<file path="src/rtl/captura_operandos_if.sv">
// Bus between the switch/button front-end, the operand capture block and the adder.
// The DUT uses the slave side; the environment (buttons, switches, adder) uses master.
interface captura_operandos_if #(
  parameter int unsigned n_bits = 8
);
  logic [n_bits-1:0] entrada_datos;
  logic              boton_cargar;
  logic              boton_limpiar;
  logic [n_bits-1:0] resultado_suma;
  logic [n_bits-1:0] entrada_a;
  logic [n_bits-1:0] entrada_b;
  logic [n_bits-1:0] resultado_reg;
  logic              valido;
  logic              pulso_listo;
  logic [1:0]        estado;

  modport slave (
    input  entrada_datos, boton_cargar, boton_limpiar, resultado_suma,
    output entrada_a, entrada_b, resultado_reg, valido, pulso_listo, estado
  );

  modport master (
    output entrada_datos, boton_cargar, boton_limpiar, resultado_suma,
    input  entrada_a, entrada_b, resultado_reg, valido, pulso_listo, estado
  );
endinterface

</file>
<file path="src/rtl/captura_operandos.sv">
// Sequential operand front-end: loads A then B from a shared bus on button rising
// edges, and registers the adder result once per completed pair.
module captura_operandos #(
  parameter int unsigned n_bits = 8
) (
  input logic                 clk,
  input logic                 reset,
  captura_operandos_if.slave  bus
);

  typedef enum logic [1:0] {
    ESPERA_A = 2'b00,
    ESPERA_B = 2'b01,
    LISTO    = 2'b10,
    INVALIDO = 2'b11
  } estado_t;

  estado_t           estado_q, estado_d;
  logic [n_bits-1:0] entrada_a_q, entrada_a_d;
  logic [n_bits-1:0] entrada_b_q, entrada_b_d;
  logic [n_bits-1:0] resultado_reg_q, resultado_reg_d;
  logic              valido_q, valido_d;
  logic              pulso_listo_q, pulso_listo_d;
  logic              boton_prev_q, boton_prev_d;
  logic              capturado_q, capturado_d;
  logic              flanco;

  // State register; boton_prev resets high so a button held through reset is ignored
  always_ff @(posedge clk) begin
    if (reset) begin
      estado_q        <= ESPERA_A;
      entrada_a_q     <= '0;
      entrada_b_q     <= '0;
      resultado_reg_q <= '0;
      valido_q        <= 1'b0;
      pulso_listo_q   <= 1'b0;
      boton_prev_q    <= 1'b1;
      capturado_q     <= 1'b0;
    end else begin
      estado_q        <= estado_d;
      entrada_a_q     <= entrada_a_d;
      entrada_b_q     <= entrada_b_d;
      resultado_reg_q <= resultado_reg_d;
      valido_q        <= valido_d;
      pulso_listo_q   <= pulso_listo_d;
      boton_prev_q    <= boton_prev_d;
      capturado_q     <= capturado_d;
    end
  end

  // Next-state and datapath; clear overrides any load edge
  always_comb begin
    estado_d        = estado_q;
    entrada_a_d     = entrada_a_q;
    entrada_b_d     = entrada_b_q;
    resultado_reg_d = resultado_reg_q;
    capturado_d     = capturado_q;
    pulso_listo_d   = 1'b0;
    boton_prev_d    = bus.boton_cargar;
    flanco          = bus.boton_cargar & ~boton_prev_q;

    if (bus.boton_limpiar) begin
      estado_d        = ESPERA_A;
      entrada_a_d     = '0;
      entrada_b_d     = '0;
      resultado_reg_d = '0;
      capturado_d     = 1'b0;
    end else begin
      case (estado_q)
        ESPERA_A: begin
          if (flanco) begin
            entrada_a_d = bus.entrada_datos;
            estado_d    = ESPERA_B;
          end
        end
        ESPERA_B: begin
          if (flanco) begin
            entrada_b_d = bus.entrada_datos;
            estado_d    = LISTO;
            capturado_d = 1'b0;
          end
        end
        LISTO: begin
          // A new load edge wins over a pending capture
          if (flanco) begin
            entrada_a_d = bus.entrada_datos;
            estado_d    = ESPERA_B;
          end else if (!capturado_q) begin
            resultado_reg_d = bus.resultado_suma;
            capturado_d     = 1'b1;
            pulso_listo_d   = 1'b1;
          end
        end
        default: estado_d = ESPERA_A;
      endcase
    end

    valido_d = (estado_d == LISTO);
  end

  assign bus.entrada_a     = entrada_a_q;
  assign bus.entrada_b     = entrada_b_q;
  assign bus.resultado_reg = resultado_reg_q;
  assign bus.valido        = valido_q;
  assign bus.pulso_listo   = pulso_listo_q;
  assign bus.estado        = 2'(estado_q);

endmodule
</file>
<file path="src/flat_wrapper.sv">
// flat-port wrapper written by rule: the top's interface ports become plain ports
module captura_operandos_flat 
#(
  parameter int unsigned n_bits = 8
)
  (clk, reset, bus_entrada_datos, bus_boton_cargar, bus_boton_limpiar, bus_resultado_suma, bus_entrada_a, bus_entrada_b, bus_resultado_reg, bus_valido, bus_pulso_listo, bus_estado);
  captura_operandos_if #(.n_bits(n_bits)) bus_i ();
  input logic clk;
  input logic reset;
  input wire logic [$bits(bus_i.entrada_datos)-1:0] bus_entrada_datos;
  input wire logic [$bits(bus_i.boton_cargar)-1:0] bus_boton_cargar;
  input wire logic [$bits(bus_i.boton_limpiar)-1:0] bus_boton_limpiar;
  input wire logic [$bits(bus_i.resultado_suma)-1:0] bus_resultado_suma;
  output wire logic [$bits(bus_i.entrada_a)-1:0] bus_entrada_a;
  output wire logic [$bits(bus_i.entrada_b)-1:0] bus_entrada_b;
  output wire logic [$bits(bus_i.resultado_reg)-1:0] bus_resultado_reg;
  output wire logic [$bits(bus_i.valido)-1:0] bus_valido;
  output wire logic [$bits(bus_i.pulso_listo)-1:0] bus_pulso_listo;
  output wire logic [$bits(bus_i.estado)-1:0] bus_estado;
  assign bus_i.entrada_datos = bus_entrada_datos;
  assign bus_i.boton_cargar = bus_boton_cargar;
  assign bus_i.boton_limpiar = bus_boton_limpiar;
  assign bus_i.resultado_suma = bus_resultado_suma;
  assign bus_entrada_a = bus_i.entrada_a;
  assign bus_entrada_b = bus_i.entrada_b;
  assign bus_resultado_reg = bus_i.resultado_reg;
  assign bus_valido = bus_i.valido;
  assign bus_pulso_listo = bus_i.pulso_listo;
  assign bus_estado = bus_i.estado;
  captura_operandos #(.n_bits(n_bits)) u_core (.clk(clk), .reset(reset), .bus(bus_i));
endmodule
</file>
<file path="config.mk">
export PLATFORM = ihp-sg13g2
export DESIGN_NAME = captura_operandos_flat
export DESIGN_NICKNAME = d
export VERILOG_FILES = /design/src/rtl/captura_operandos_if.sv /design/src/rtl/captura_operandos.sv /design/src/flat_wrapper.sv
export SDC_FILE = /design/constraint.sdc
export NUM_CORES = 1
export LEC_CHECK = 0
export BUFFER_PORTS_ARGS = -buffer_cell sg13g2_buf_4
export CORE_ASPECT_RATIO = 0.9
export CORE_UTILIZATION = 40
export CTS_CLUSTER_SIZE = 5
export DETAILED_ROUTE_END_ITERATION = 8
export HOLD_SLACK_MARGIN = 0.1
export MAX_ROUTING_LAYER = Metal4
export PLACE_DENSITY = 0.73
export SLEW_MARGIN = 30
export SYNTH_ARGS = -nofsm -noshare
export SYNTH_HDL_FRONTEND = slang
export SYNTH_SLANG_ARGS = --single-unit
</file>
<file path="constraint.sdc">
create_clock -name clk -period 1 [get_ports clk]
set_input_delay 0.15 -clock clk [delete_from_list [all_inputs] [get_ports clk]]
set_output_delay 0.15 -clock clk [all_outputs]
set_load 0.05 [all_outputs]
</file>
-- Word-level counts from Yosys, hierarchy flattened
Index checks and enable logic that the tools add are counted.
- eq/ne operators: 5
- mux-type cells: 8
- bitwise operators: 5
- reductions and logical operators: 9
- operators with widths (operator ; count):
    two-way mux 2 bit ; 3
    AND reduction 3 bit ; 2
    == test 2 bit (second input constant) ; 2
    inverter 1 bit ; 4
    one-hot mux 2 bit (2 select lines) ; 1
    AND reduction 2 bit ; 2
    OR reduction 2 bit ; 2
    OR reduction 4 bit ; 1
    two-way mux 1 bit ; 3
    == test 2 x 1 -> 1 bit (second input constant) ; 1
    zero test 2 bit ; 1
    inequality test 2 x 1 -> 1 bit (second input constant) ; 1
    inequality test 2 bit (second input constant) ; 1
    one-hot mux 1 bit (2 select lines) ; 1
    nonzero test 2 bit ; 1
    AND 1 bit ; 1
- bits in registers: 30
- bits of input ports: 20
- output and inout port bits: 28

-- Logic depth before layout (Yosys ltp)
Gate-level depths: netlist of the first run.
- word-level depth: 6
- gate-level depth with buffers: 6
- gate-level depth less buffers: 4

-- Worst setup path before layout of the first run
OpenSTA, ideal clock, no wires.
- path type: reg2reg
- from: register u_core.estado_q[0], in the netlist u_core.bus.estado[0]
- to: register u_core.entrada_b_q[7], in the netlist u_core.bus.entrada_b[7]
- arrival time: 872 ps
- slack: 7 ps
- stages on the path, launching flop included: 5
- path buffers: 0
- clock period less this slack: 993 ps
- cell sequence: dfrbpq_1 > nor2b_2 > nor2b_2 > nand2_1 > a21oi_2
- longest elaborated chain between the ends: 2
- RTL lines (item ; RTL line ; RTL):
    start: declaration ; captura_operandos.sv:18 ; estado_t estado_q, estado_d;
    start signal: assignment ; captura_operandos.sv:40 ; estado_q <= estado_d;
    == test 2 x 1 -> 1 bit ; captura_operandos.sv:69 ; case (estado_q)
    AND reduction 2 bit (no line) ; - ;
    end signal: assignment ; captura_operandos.sv:42 ; entrada_b_q <= entrada_b_d;
    end: declaration ; captura_operandos.sv:20 ; logic [n_bits-1:0] entrada_b_q, entrada_b_d;
Every way passes these cells.
A chain may end at the register's enable or synchronous reset.

-- Worst setup path in the final report of the first run
- from: register u_core.estado_q[0], in the netlist u_core.bus.estado[0]
- to: register u_core.entrada_b_q[3], in the netlist u_core.bus.entrada_b[3]
The elaborated chain is that of the path after synthesis.

==> results list, run 1 <==
- Routability-driven placement finished with a final weighted congestion of 0.628.
- The number of antenna diodes in the final layout is 0.
- Number of global-route vias before repair: 1180
- Count of unique library cells instantiated by Yosys: 20
- Antenna violations before repair: 0
- Comb pwr share: 5.8%
* TritonCTS clock tree: done
- The smallest clock period supported by the final layout is computed as 895 ps.
- The number of max-slew violations in the final report came to 0.
- The flow ran to the end, and the final reports show no timing, DRC or antenna violations.
- Measured slew at the worst slew-check pin: 160 ps
* Clock insertion delay at the later pin of the skew report: 220 ps
- Synthesis inferred 29 register bits.
* Setup slack of the most critical reg-to-reg path: 110 ps
- Timing would allow up to 1120 MHz.
- For this run, the detailed router's first-pass iteration total came to 4.
- In this run switching power makes up 14.8% of total power.
* Port Buf Inserts: 47
- Setup repair after global routing left no endpoint under its margin.
- For this run, the number of Yosys warnings is 1.
- After floorplanning, the core was sized to cover 5860 sq um.
* Clock input transition at the sequential cells of the worst setup and hold paths: 40 ps
- Clock network fraction of total power: 26.4%
- In the synthesized netlist, the number of instances is 130.
- Internal power: 0.00198 W
* Routed wire per std cell: 21.2 um
- Required @ worst endpoint: 1090 ps
- After the first detailed-routing iteration, the DRC count stood at 69.
* Number of rows created at floorplan: 19
- The initial utilization of the core area, before any placement, comes to 41.2%.
- Data on the critical path arrives at its endpoint at 980 ps.
- Kind of start point of the critical path: flop
* Area growth from synthesis to layout: 46.2%
- Overall routing resource usage: 7.66%
* Maximum number of pins on one net before global-route repair: 9
- The tool flagged a number of max-cap violations equal to 0.
- Total power density per cell area: 659 nW/um^2
* DR vias/cell: 4.76
- Counting every sink on the clock net gives 29.
* Fill cell total of the finished layout: 320
- Setup CP Type: reg2reg
- Final sum of negative setup slack: 0 ps
* Global route overflow: 0
- Headroom to the max-slew limit came out at 93.6%.
* Root buffer selected by CTS: buf_4
- In this run the worst hold path is classified as in2reg.
* Routed Antenna Nets: 0
* Pins over their fanout limit: 0
* Total net switching power: 0.000344 W
- Setup-failing EPs final: 0
- Die extent in x: 117 um
* Area of the die: 12700 sq um
* Sequential area share after synthesis: 58.8%
- Of the total power, registers draw 67.8%.
- Die height: 109 um
* DR DRC count: 0
* Final layout net count: 246
* Htree depth: 3
- Worst hold slack across all endpoints: 111 ps
* Combined area of all synthesized cells: 2410 sq um
- Post-CTS setup repair buffer count: 0
* Hold violation total from the final report: 0
- Dividing the final minimum period by the clock period gives 89.5%.
- Final HPWL from detailed placement: 3.88 mm
* Count of pins on the block boundary: 48
- Clock tree synthesis inserted a total of 9 buffers.
* Tap cells: 0
* Maximum root-to-sink buffer count: 2
- The post-route netlist has 36.1% of its cells at a drive strength greater than 1.
- Averaged over all synthesized cells, the footprint is 18.6 sq um.
- Global-route wire length before repair: 7.58 mm
* Maximum vdd ir drop: 5.69 mV
- The worst setup path is captured at a flop.
* Static Leakage: 167 nW
- Largest driver fanout on the critical path: 8
- Clock skew on the completed layout was measured at 3.85 ps.
* Vias after detailed routing: 1081
* Detailed Route WL: 4.81 mm
## layer usage
metal   global-route usage (%)  wire (um)  part of all wire, %
Metal5                       -          0                    0
Metal4                       0         64                  1.3
Metal3                    7.84       1870                   39
Metal2                    15.1       2880                   60
## cells in the final DEF, fill, tap and decap left out, types with 3 or more instances in the layout
cell | synthesis | routed
buf_4 | 3 | 57
inv_1 | 0 | 3
tiehi | 1 | 29
dfrbpq_1 | 29 | 29
a21oi_1 | 18 | 18
or2_1 | 3 | 3
buf_1 | 1 | 6
nand2_1 | 41 | 41
a21oi_2 | 9 | 9
nand2_2 | 8 | 8
dlygate4sd3_1 | 0 | 9
## cells in the mapped netlist
master | n | area, sq um
nand3_1 | 1 | 9.07
nand2_1 | 41 | 298
nand3b_1 | 1 | 12.7
nor2_2 | 1 | 10.9
a21oi_2 | 9 | 131
and3_1 | 1 | 12.7
o21ai_1 | 2 | 18.1
nor2b_1 | 1 | 9.07
nand2b_1 | 1 | 9.07
nand2b_2 | 1 | 14.5
buf_4 | 3 | 43.5
a21oi_1 | 18 | 163
buf_1 | 1 | 7.26
nor2b_2 | 2 | 25.4
nand2_2 | 8 | 87.1
buf_8 | 4 | 94.3
or2_1 | 3 | 27.2
tiehi | 1 | 7.26
dfrbpq_1 | 29 | 1420
nor2_1 | 2 | 14.5
## worst paths after layout
path,startpoint,end,cells after the start
hold reg to reg,u_core.bus.entrada_b[4],u_core.bus.entrada_b[4],2
hold / removal,bus_entrada_datos[6],u_core.bus.entrada_a[6],3
setup / recovery,u_core.bus.estado[0],u_core.bus.entrada_b[3],4
setup reg to reg,u_core.bus.estado[0],u_core.bus.entrada_b[3],4
## critical path, stage by stage (launching register included)
cell and delay [ps]:
dfrbpq_1 220, nor2b_2 150, nor2b_2 210, nand2_1 100, a21oi_1 80
## through the flow
stage               area [sq um]  power, W  setup slack (ps)  util, %  cells
detailed placement          3230   0.00170              51.6     55.1    206
CTS                         3490   0.00233              60.5     59.6    225
finish                      3530   0.00233               105     60.2    227
floorplan                   2620   0.00165              6.54        -    158
global placement            3230   0.00170              92.4     55.1    206
global route                3530   0.00240              33.5     60.2    227
## power by group through the flow
| stage | combinational (W) | clock [W] | sequential, W |
|---|---|---|---|
| 4_1_cts | 0.000127 | 0.000625 | 0.00158 |
| 3_5_place_dp | 0.000110 | 0 | 0.00159 |
| 5_1_grt | 0.000146 | 0.000679 | 0.00158 |
| 2_1_floorplan | 0.0000503 | 0 | 0.00160 |
| 3_3_place_gp | 0.000108 | 0 | 0.00159 |
| 6_report | 0.000135 | 0.000614 | 0.00158 |
## kinds of logic (layout without fill, tap and decap cells)
kind of cell	after synthesis	after routing	synth area share, %
compound gates	29	29	12.9
flops	29	29	58.8
simple gates	63	63	21.9
other cells	1	29	0.301
buf+inv	8	77	6.01
## repair_timing
action,in CTS,in global routing
hold buffers,7,2
hold endpoints to repair,7,2
setup endpoints to repair,0,15
resized for setup,0,2
## layout make-up
type                       instances  area [sq um]  area share [%]
sequential                        29          1420            40.2
timing repair buffer              65           905            25.6
multi-input combinational         92           847            24.0
clock inverter                     3          16.3           0.462
clock buffer                       9           131            3.70
tie                               29           210            5.96
(Power assumes the default switching activity.)
==> run 2, diff against run 1 <==
- CELL_PAD_IN_SITES_DETAIL_PLACEMENT: default -> 1
- CELL_PAD_IN_SITES_GLOBAL_PLACEMENT: default -> 1
- PLACE_DENSITY: 0.73 -> 0.88
==> results list, run 2 (synthesis results as in run 1) <==
- The run finished with clean final reports.
- The part of the cycle the worst path needs is 90.7% (+1.2 points).
- Setup CP Type: reg2reg
* DR pass1 iterations: 4 (unchanged)
- The floorplan die width was 117 um (unchanged).
- Clock input transition at the sequential cells of the worst setup and hold paths: 40 ps (about the same)
* Setup-failing EPs final: 0 (unchanged)
- The summed negative setup slack over all endpoints was 0 ps (unchanged).
* Final HPWL from detailed placement: 4.33 mm (+12%)
- The height of the die came to 109 um (unchanged).
* Number of DRC markers in iteration 0: 36 (-48%)
- Critical-path cell with the highest stage delay: dfrbpq_2
- Total power of the final layout: 0.00234 W (+0.74%)
- Setup repair after global routing left no endpoint under its margin.
- DR DRC count: 0 (unchanged)
- The fraction of final layout cells sized beyond drive strength 1 came to 36.4% (+0.24 points).
- Detailed Route WL: 5.52 mm (+15%)
- The initial antenna violation count came to 0 (unchanged).
- Initial Utilization: 41.2% (unchanged)
* Final period demand of the worst path: 907 ps (+11.9 ps)
- The signal arrival time at the worst endpoint is 990 ps (about the same).
- The antenna diode instance count came to 0 (unchanged).
* Count of pins on the block boundary: 48 (unchanged)
* Vias after detailed routing: 1122 (+3.8%)
- The final worst slack came to 93.1 ps (-11.9 ps).
- The final number of hold-violating endpoints was 0 (unchanged).
- Htree depth: 3 (unchanged)
* Overall routing resource usage: 8.71% (+1.0 points)
- Most crowded layer after global routing: Metal2
- Worst hold-check path type: in2reg
- Rel. slew slack: 92.9% (-0.75 points)
- Most frequent cell on the critical path: nor2b_2
- The maximum single-stage delay on the critical path was 230 ps (about the same).
* Maximum number of pins on one net before global-route repair: 9 (unchanged)
* Number of rows created at floorplan: 19 (unchanged)
* Clock Sinks: 29 (unchanged)
- The required time of the critical path came to 1080 ps (about the same).
- The multi-input logic area came to 847 sq um (unchanged).
- The library cell used most frequently in the layout, excluding fill and tap cells, is buf_4.
- Clock buffers created by TritonCTS: 9 (unchanged)
- The maximum operating frequency is 1100 MHz (-1.3%).
* Routed Antenna Nets: 0 (unchanged)
- Maximum vdd ir drop: 5.37 mV (-5.7%)
- The final-layout worst hold slack was 116 ps (+4.76 ps).
- The number of max-fanout violations in the final report came to 0 (unchanged).
- The area taken by flip-flops and latches was 1420 sq um (+0.13%).
- The count of nets after finishing is 250 (+1.6%).
* Clock insertion delay at the later pin of the skew report: 210 ps (about the same)
- Gp weighted congestion: 0.618 (-1.6%)
- Fin. max-slew vios: 0 (unchanged)
* Static Leakage: 143 nW (-14%)
- The worst setup path is launched from a flop.
- The port buffer count came to 47 (unchanged).
- Relative to the synthesized area, the layout overhead comes to 48.5%.
- Routed wire per std cell: 23.9 um (+13%)
- Ordered list of cells on the worst path: nor2b_2 > nor2b_2 > buf_8 > nand2_1 > a21oi_1
* Tap cells: 0 (unchanged)
* Fill cell total of the finished layout: 388 (+21%)
* Metal3 Usage GRT: 9.07% (+1.2 points)
* Total power density per cell area: 654 nW/um^2 (-0.79%)
- The measured slew at the worst slew-check pin is 179 ps (+18.8 ps).
- TritonCTS built the clock tree.
* Core Footprint: 5860 sq um (unchanged)
- Skew final: 4.07 ps (+0.216 ps)
- The root buffer cell chosen for the clock tree is buf_4.
- Worst setup EP type: flop
* GR Layer Usage Metal4: 0% (unchanged)
- The largest fanout on the critical path came to 8 (unchanged).
- The wire length of the first global-routing pass came to 8.68 mm (+15%).
- The global route total overflow came to 0 (unchanged).
- Area of the die: 12700 sq um (unchanged)
* Setup slack after placement: -26.0 ps (-77.5 ps)
* Global Route Metal2 Usage: 16.9% (+1.9 points)
- The count of maximum capacitance violations is 0 (unchanged).
- The number of global-route vias before repair was 1256 (+6.4%).
- The maximum buffer depth of the clock tree is 2 (unchanged).
- Commonest cells after routing, fill and taps aside: 57 x buf_4, 41 x nand2_1, 29 x tiehi, 28 x dfrbpq_1, 18 x a21oi_1
- The average via count per standard cell is 4.86 (+2.0%).
-- run 2: changes by cell type in the layout (fill, tap and decap cells not counted) --
cell,previous run,this run
dfrbpq_1,29,28
and3_1,0,1
dlygate4sd3_1,9,8
buf_1,6,9
buf_8,0,2
and3_2,1,0
dfrbpq_2,0,1
-- run 2: final timing paths --
kind | from | endpoint | slack, ps | cells past startpoint
min | bus_entrada_datos[1] | u_core.bus.entrada_a[1] | 120 | 3
min reg2reg | u_core.bus.entrada_b[6] | u_core.bus.entrada_b[6] | 300 | 2
max reg2reg | u_core.bus.estado[0] | u_core.bus.entrada_b[2] | 90 | 5
max | u_core.bus.estado[0] | u_core.bus.entrada_b[2] | 90 | 5
-- run 2: timing repair --
item,4_1_cts,5_1_grt
hold buffers,5,3
endpoints found under the setup margin,0,17
resized for setup,0,2
hold endpoints to repair,5,3
setup buffers,0,2
-- run 2: metrics by stage --
stage / instances / area, sq um / utilization, %
6_report: 231 / 3590 / 61.2
5_1_grt: 231 / 3590 / 61.2
4_1_cts: 226 / 3480 / 59.4
3_5_place_dp: 209 / 3250 / 55.5
3_3_place_gp: 209 / 3250 / 55.5
2_1_floorplan: 158 / 2620 / -
-- run 2: area by class of cell --
cell class	count	area share, %
Clock buffer	9	3.64
Clock inverter	3	0.455
Multi-Input combinational cell	92	23.6
Sequential cell	29	39.7
Tie cell	29	5.87
Timing Repair Buffer	69	26.7
-- run 2: per-layer routing --
metal	routed length (um)	share of wire, %
Metal5	0	0
Metal4	37	0.67
Metal3	2290	42
Metal2	3190	58
-- run 2: power by group --
| part | internal [W] | total, W | switching, W |
|---|---|---|---|
| registers | 0.00157 | 0.00158 | 0.00000315 |
| logic | 0.0000731 | 0.000140 | 0.0000667 |
| clock network | 0.000338 | 0.000627 | 0.000289 |
| total | 0.00198 | 0.00234 | 0.000359 |
-- run 2: critical path: cells and delay by family (launching register included) --
family	cells	cell delay, ps
simple gates	3	380
buf+inv	1	90
flops	1	230
compound gates	1	80
==> run 3, diff against run 2 <==
- SETUP_SLACK_MARGIN: default -> 0.1
==> results list, run 3 (synthesis results as in run 1) <==
* Status: finished clean
* Static Leakage: 131 nW (-8.6%)
- The wire length of the first global-routing pass is 9.06 mm (+4.4%).
* Clock Sinks: 29 (unchanged)
- Critical-path cell with the highest stage delay: dfrbpq_1
* Root buffer selected by CTS: buf_4
* Global route overflow: 0 (unchanged)
- Fill cell total of the finished layout: 386 (-0.52%)
- Clock network fraction of total power: 28.7% (+2.0 points)
- TritonCTS built the clock tree.
* Core Footprint: 5860 sq um (unchanged)
- The weighted congestion reported at the end of routability-driven placement is 0.611 (-1.1%).
* Initial Utilization: 41.2% (unchanged)
- The final critical path time including I/O delays and setup was 913 ps (+6.32 ps).
- Measured slew at the worst slew-check pin: 181 ps (+2.45 ps)
- Port Buf Inserts: 47 (unchanged)
- The floorplan die width is 117 um (unchanged).
- The inserted tap cell count was 0 (unchanged).
- The critical path in this run is classified as reg2reg.
- The area growth from synthesis to layout is 56.0%.
* Skew final: 5.64 ps (+1.57 ps)
* DR pass1 iterations: 4 (unchanged)
- The count of maximum capacitance violations is 0 (unchanged).
* Routed Antenna Nets: 0 (unchanged)
* Rel. slew slack: 92.8% (-0.098 points)
- Total area of sequential cells: 1420 sq um (+0.13%)
* Maximum number of pins on one net before global-route repair: 9 (unchanged)
* Highest attainable clock frequency: 1100 MHz (-0.69%)
- The power share of the combinational group is 6.4% (+0.4 points).
- The initial antenna violation count is 0 (unchanged).
- The antenna diode instance count was 0 (unchanged).
- The signal arrival time at the worst endpoint was 1010 ps (+20 ps).
* Total power density per cell area: 645 nW/um^2 (-1.4%)
* Hold violation total from the final report: 0 (unchanged)
* Number of rows created at floorplan: 19 (unchanged)
* Worst hold slack across all endpoints: 99.9 ps (-16.3 ps)
* Footprint of the multi-input gates: 867 sq um (+2.4%)
- The switching power of the nets came to 0.000392 W (+9.3%).
* Maximum vdd ir drop: 6.38 mV (+19%)
- The routed wire length per instance is 25.7 um (+7.3%).
- Clock insertion delay at the later pin of the skew report: 220 ps (about the same)
* Kind of start point of the critical path: flop
* Pins over their fanout limit: 0 (unchanged)
- The maximum buffer depth of the clock tree is 2 (unchanged).
- Detailed Route WL: 6.36 mm (+15%)
- The HPWL after detailed placement was 4.08 mm (-5.7%).
- The count of vias placed by the detailed router is 1261 (+12%).
* Clock input transition at the sequential cells of the worst setup and hold paths: 40 ps (about the same)
* Final setup slack of the worst path: 86.8 ps (-6.32 ps)
* Ordered list of cells on the worst path: nand2b_2 > buf_1 > or2_1 > buf_8 > nand2_1 > a21oi_1
* Count of pins on the block boundary: 48 (unchanged)
- Leading cell type in the layout, fill and taps excluded: buf_4
* Switching part of the total power: 16.1% (+0.84 points)
- Final layout net count: 263 (+5.2%)
- Commonest cells after routing, fill and taps aside: 57 x buf_4, 37 x nand2_1, 29 x tiehi, 27 x dfrbpq_1, 22 x buf_1
- Worst hold-check path type: in2reg
* DR DRC count: 0 (unchanged)
* Internal power: 0.00204 W (+2.6%)
* Final sum of negative setup slack: 0 ps (unchanged)
- Core occupancy in the finished layout: 64.3% (+3.1 points)
- Fin. max-slew vios: 0 (unchanged)
- The worst setup path is captured at a flop.
- The part of the cycle the worst path needs was 91.3% (+0.63 points).
* Delay of the slowest critical-path stage: 180 ps (-50 ps)
- The required time of the critical path is 1100 ps (+20 ps).
- Largest driver fanout on the critical path: 7 (-1)
- The average via count per standard cell is 5.08 (+4.7%).
- The area enclosed by the die boundary was 12700 sq um (unchanged).
- RSZ-0062 raised after global routing: true
* Setup slack after placement: 14.1 ps (+40.1 ps)
- Die height: 109 um (unchanged)
- The share of total power in sequential cells was 64.9% (-2.4 points).
- The fraction of final layout cells sized beyond drive strength 1 was 37.9% (+1.5 points).
- The total of endpoints with negative setup slack in the final report was 0 (unchanged).
- The combined global-route utilization of all metal layers came to 9.05% (+0.34 points).
- The depth of the CTS H-tree is 3 (unchanged).
- The total clock buffers created by CTS is 9 (unchanged).
- The initial DRC count was 97 (+170%).
- The number of global-route vias before repair is 1334 (+6.2%).
==> run 3: worst max-delay path: cells and delay by family, from the launching register on <==
family                 cells  cell delay, ps
flip-flops                 1             180
AND/OR/NAND/NOR            3             340
AO/OA/AOI/OAI              1              60
buffers and inverters      2             210
==> run 3: cell type report <==
class	count	area share [%]
flip-flops and latches	29	37.8
multi-input cells	92	23.0
clock inverters	3	0.434
tie cells	29	5.59
repair buffers	82	28.9
clock buffers	13	4.24
==> run 3: what timing repair did <==
item / CTS / global route
endpoints found under the setup margin: 16 / 26
gates resized for setup: 1 / 14
setup buffers: 6 / 9
pin swaps: 1 / 3
endpoints found under the hold margin: 8 / 0
hold buffers: 8 / 0
==> run 3: worst paths after layout <==
check	startpoint	slack, ps	end	cells after the start
min reg2reg	u_core.bus.entrada_b[4]	300	u_core.bus.entrada_b[4]	2
max reg2reg	u_core.boton_prev_q	90	u_core.bus.entrada_a[7]	6
min	bus_entrada_datos[1]	100	u_core.bus.entrada_a[1]	3
max	u_core.boton_prev_q	90	u_core.bus.entrada_a[7]	6
==> run 3: routing by layer <==
layer   global-route usage, %  wire length, um  share of wire [%]  up-vias
Metal4                      0               37               0.58        0
Metal5                      -                0                  0        -
Metal3                   9.12             2480                 39       15
Metal1                      -                -                  -      647
Metal2                   18.0             3840                 60      599
==> run 3: power by group through the flow <==
stage                     Sequential [W]  Combinational, W  Clock, W
after CTS                        0.00158          0.000135  0.000699
after floorplan                  0.00160         0.0000503         0
after global routing             0.00158          0.000165  0.000760
after global placement           0.00159          0.000108         0
final                            0.00158          0.000154  0.000697
after detailed placement         0.00159          0.000111         0
==> run 3: per-stage QoR <==
step | total power, W | cell area [sq um] | instances
finish | 0.00243 | 3770 | 248
global route | 0.00250 | 3770 | 248
CTS | 0.00241 | 3610 | 239
detailed placement | 0.00171 | 3260 | 209
global placement | 0.00170 | 3260 | 209
floorplan | 0.00165 | 2620 | 158
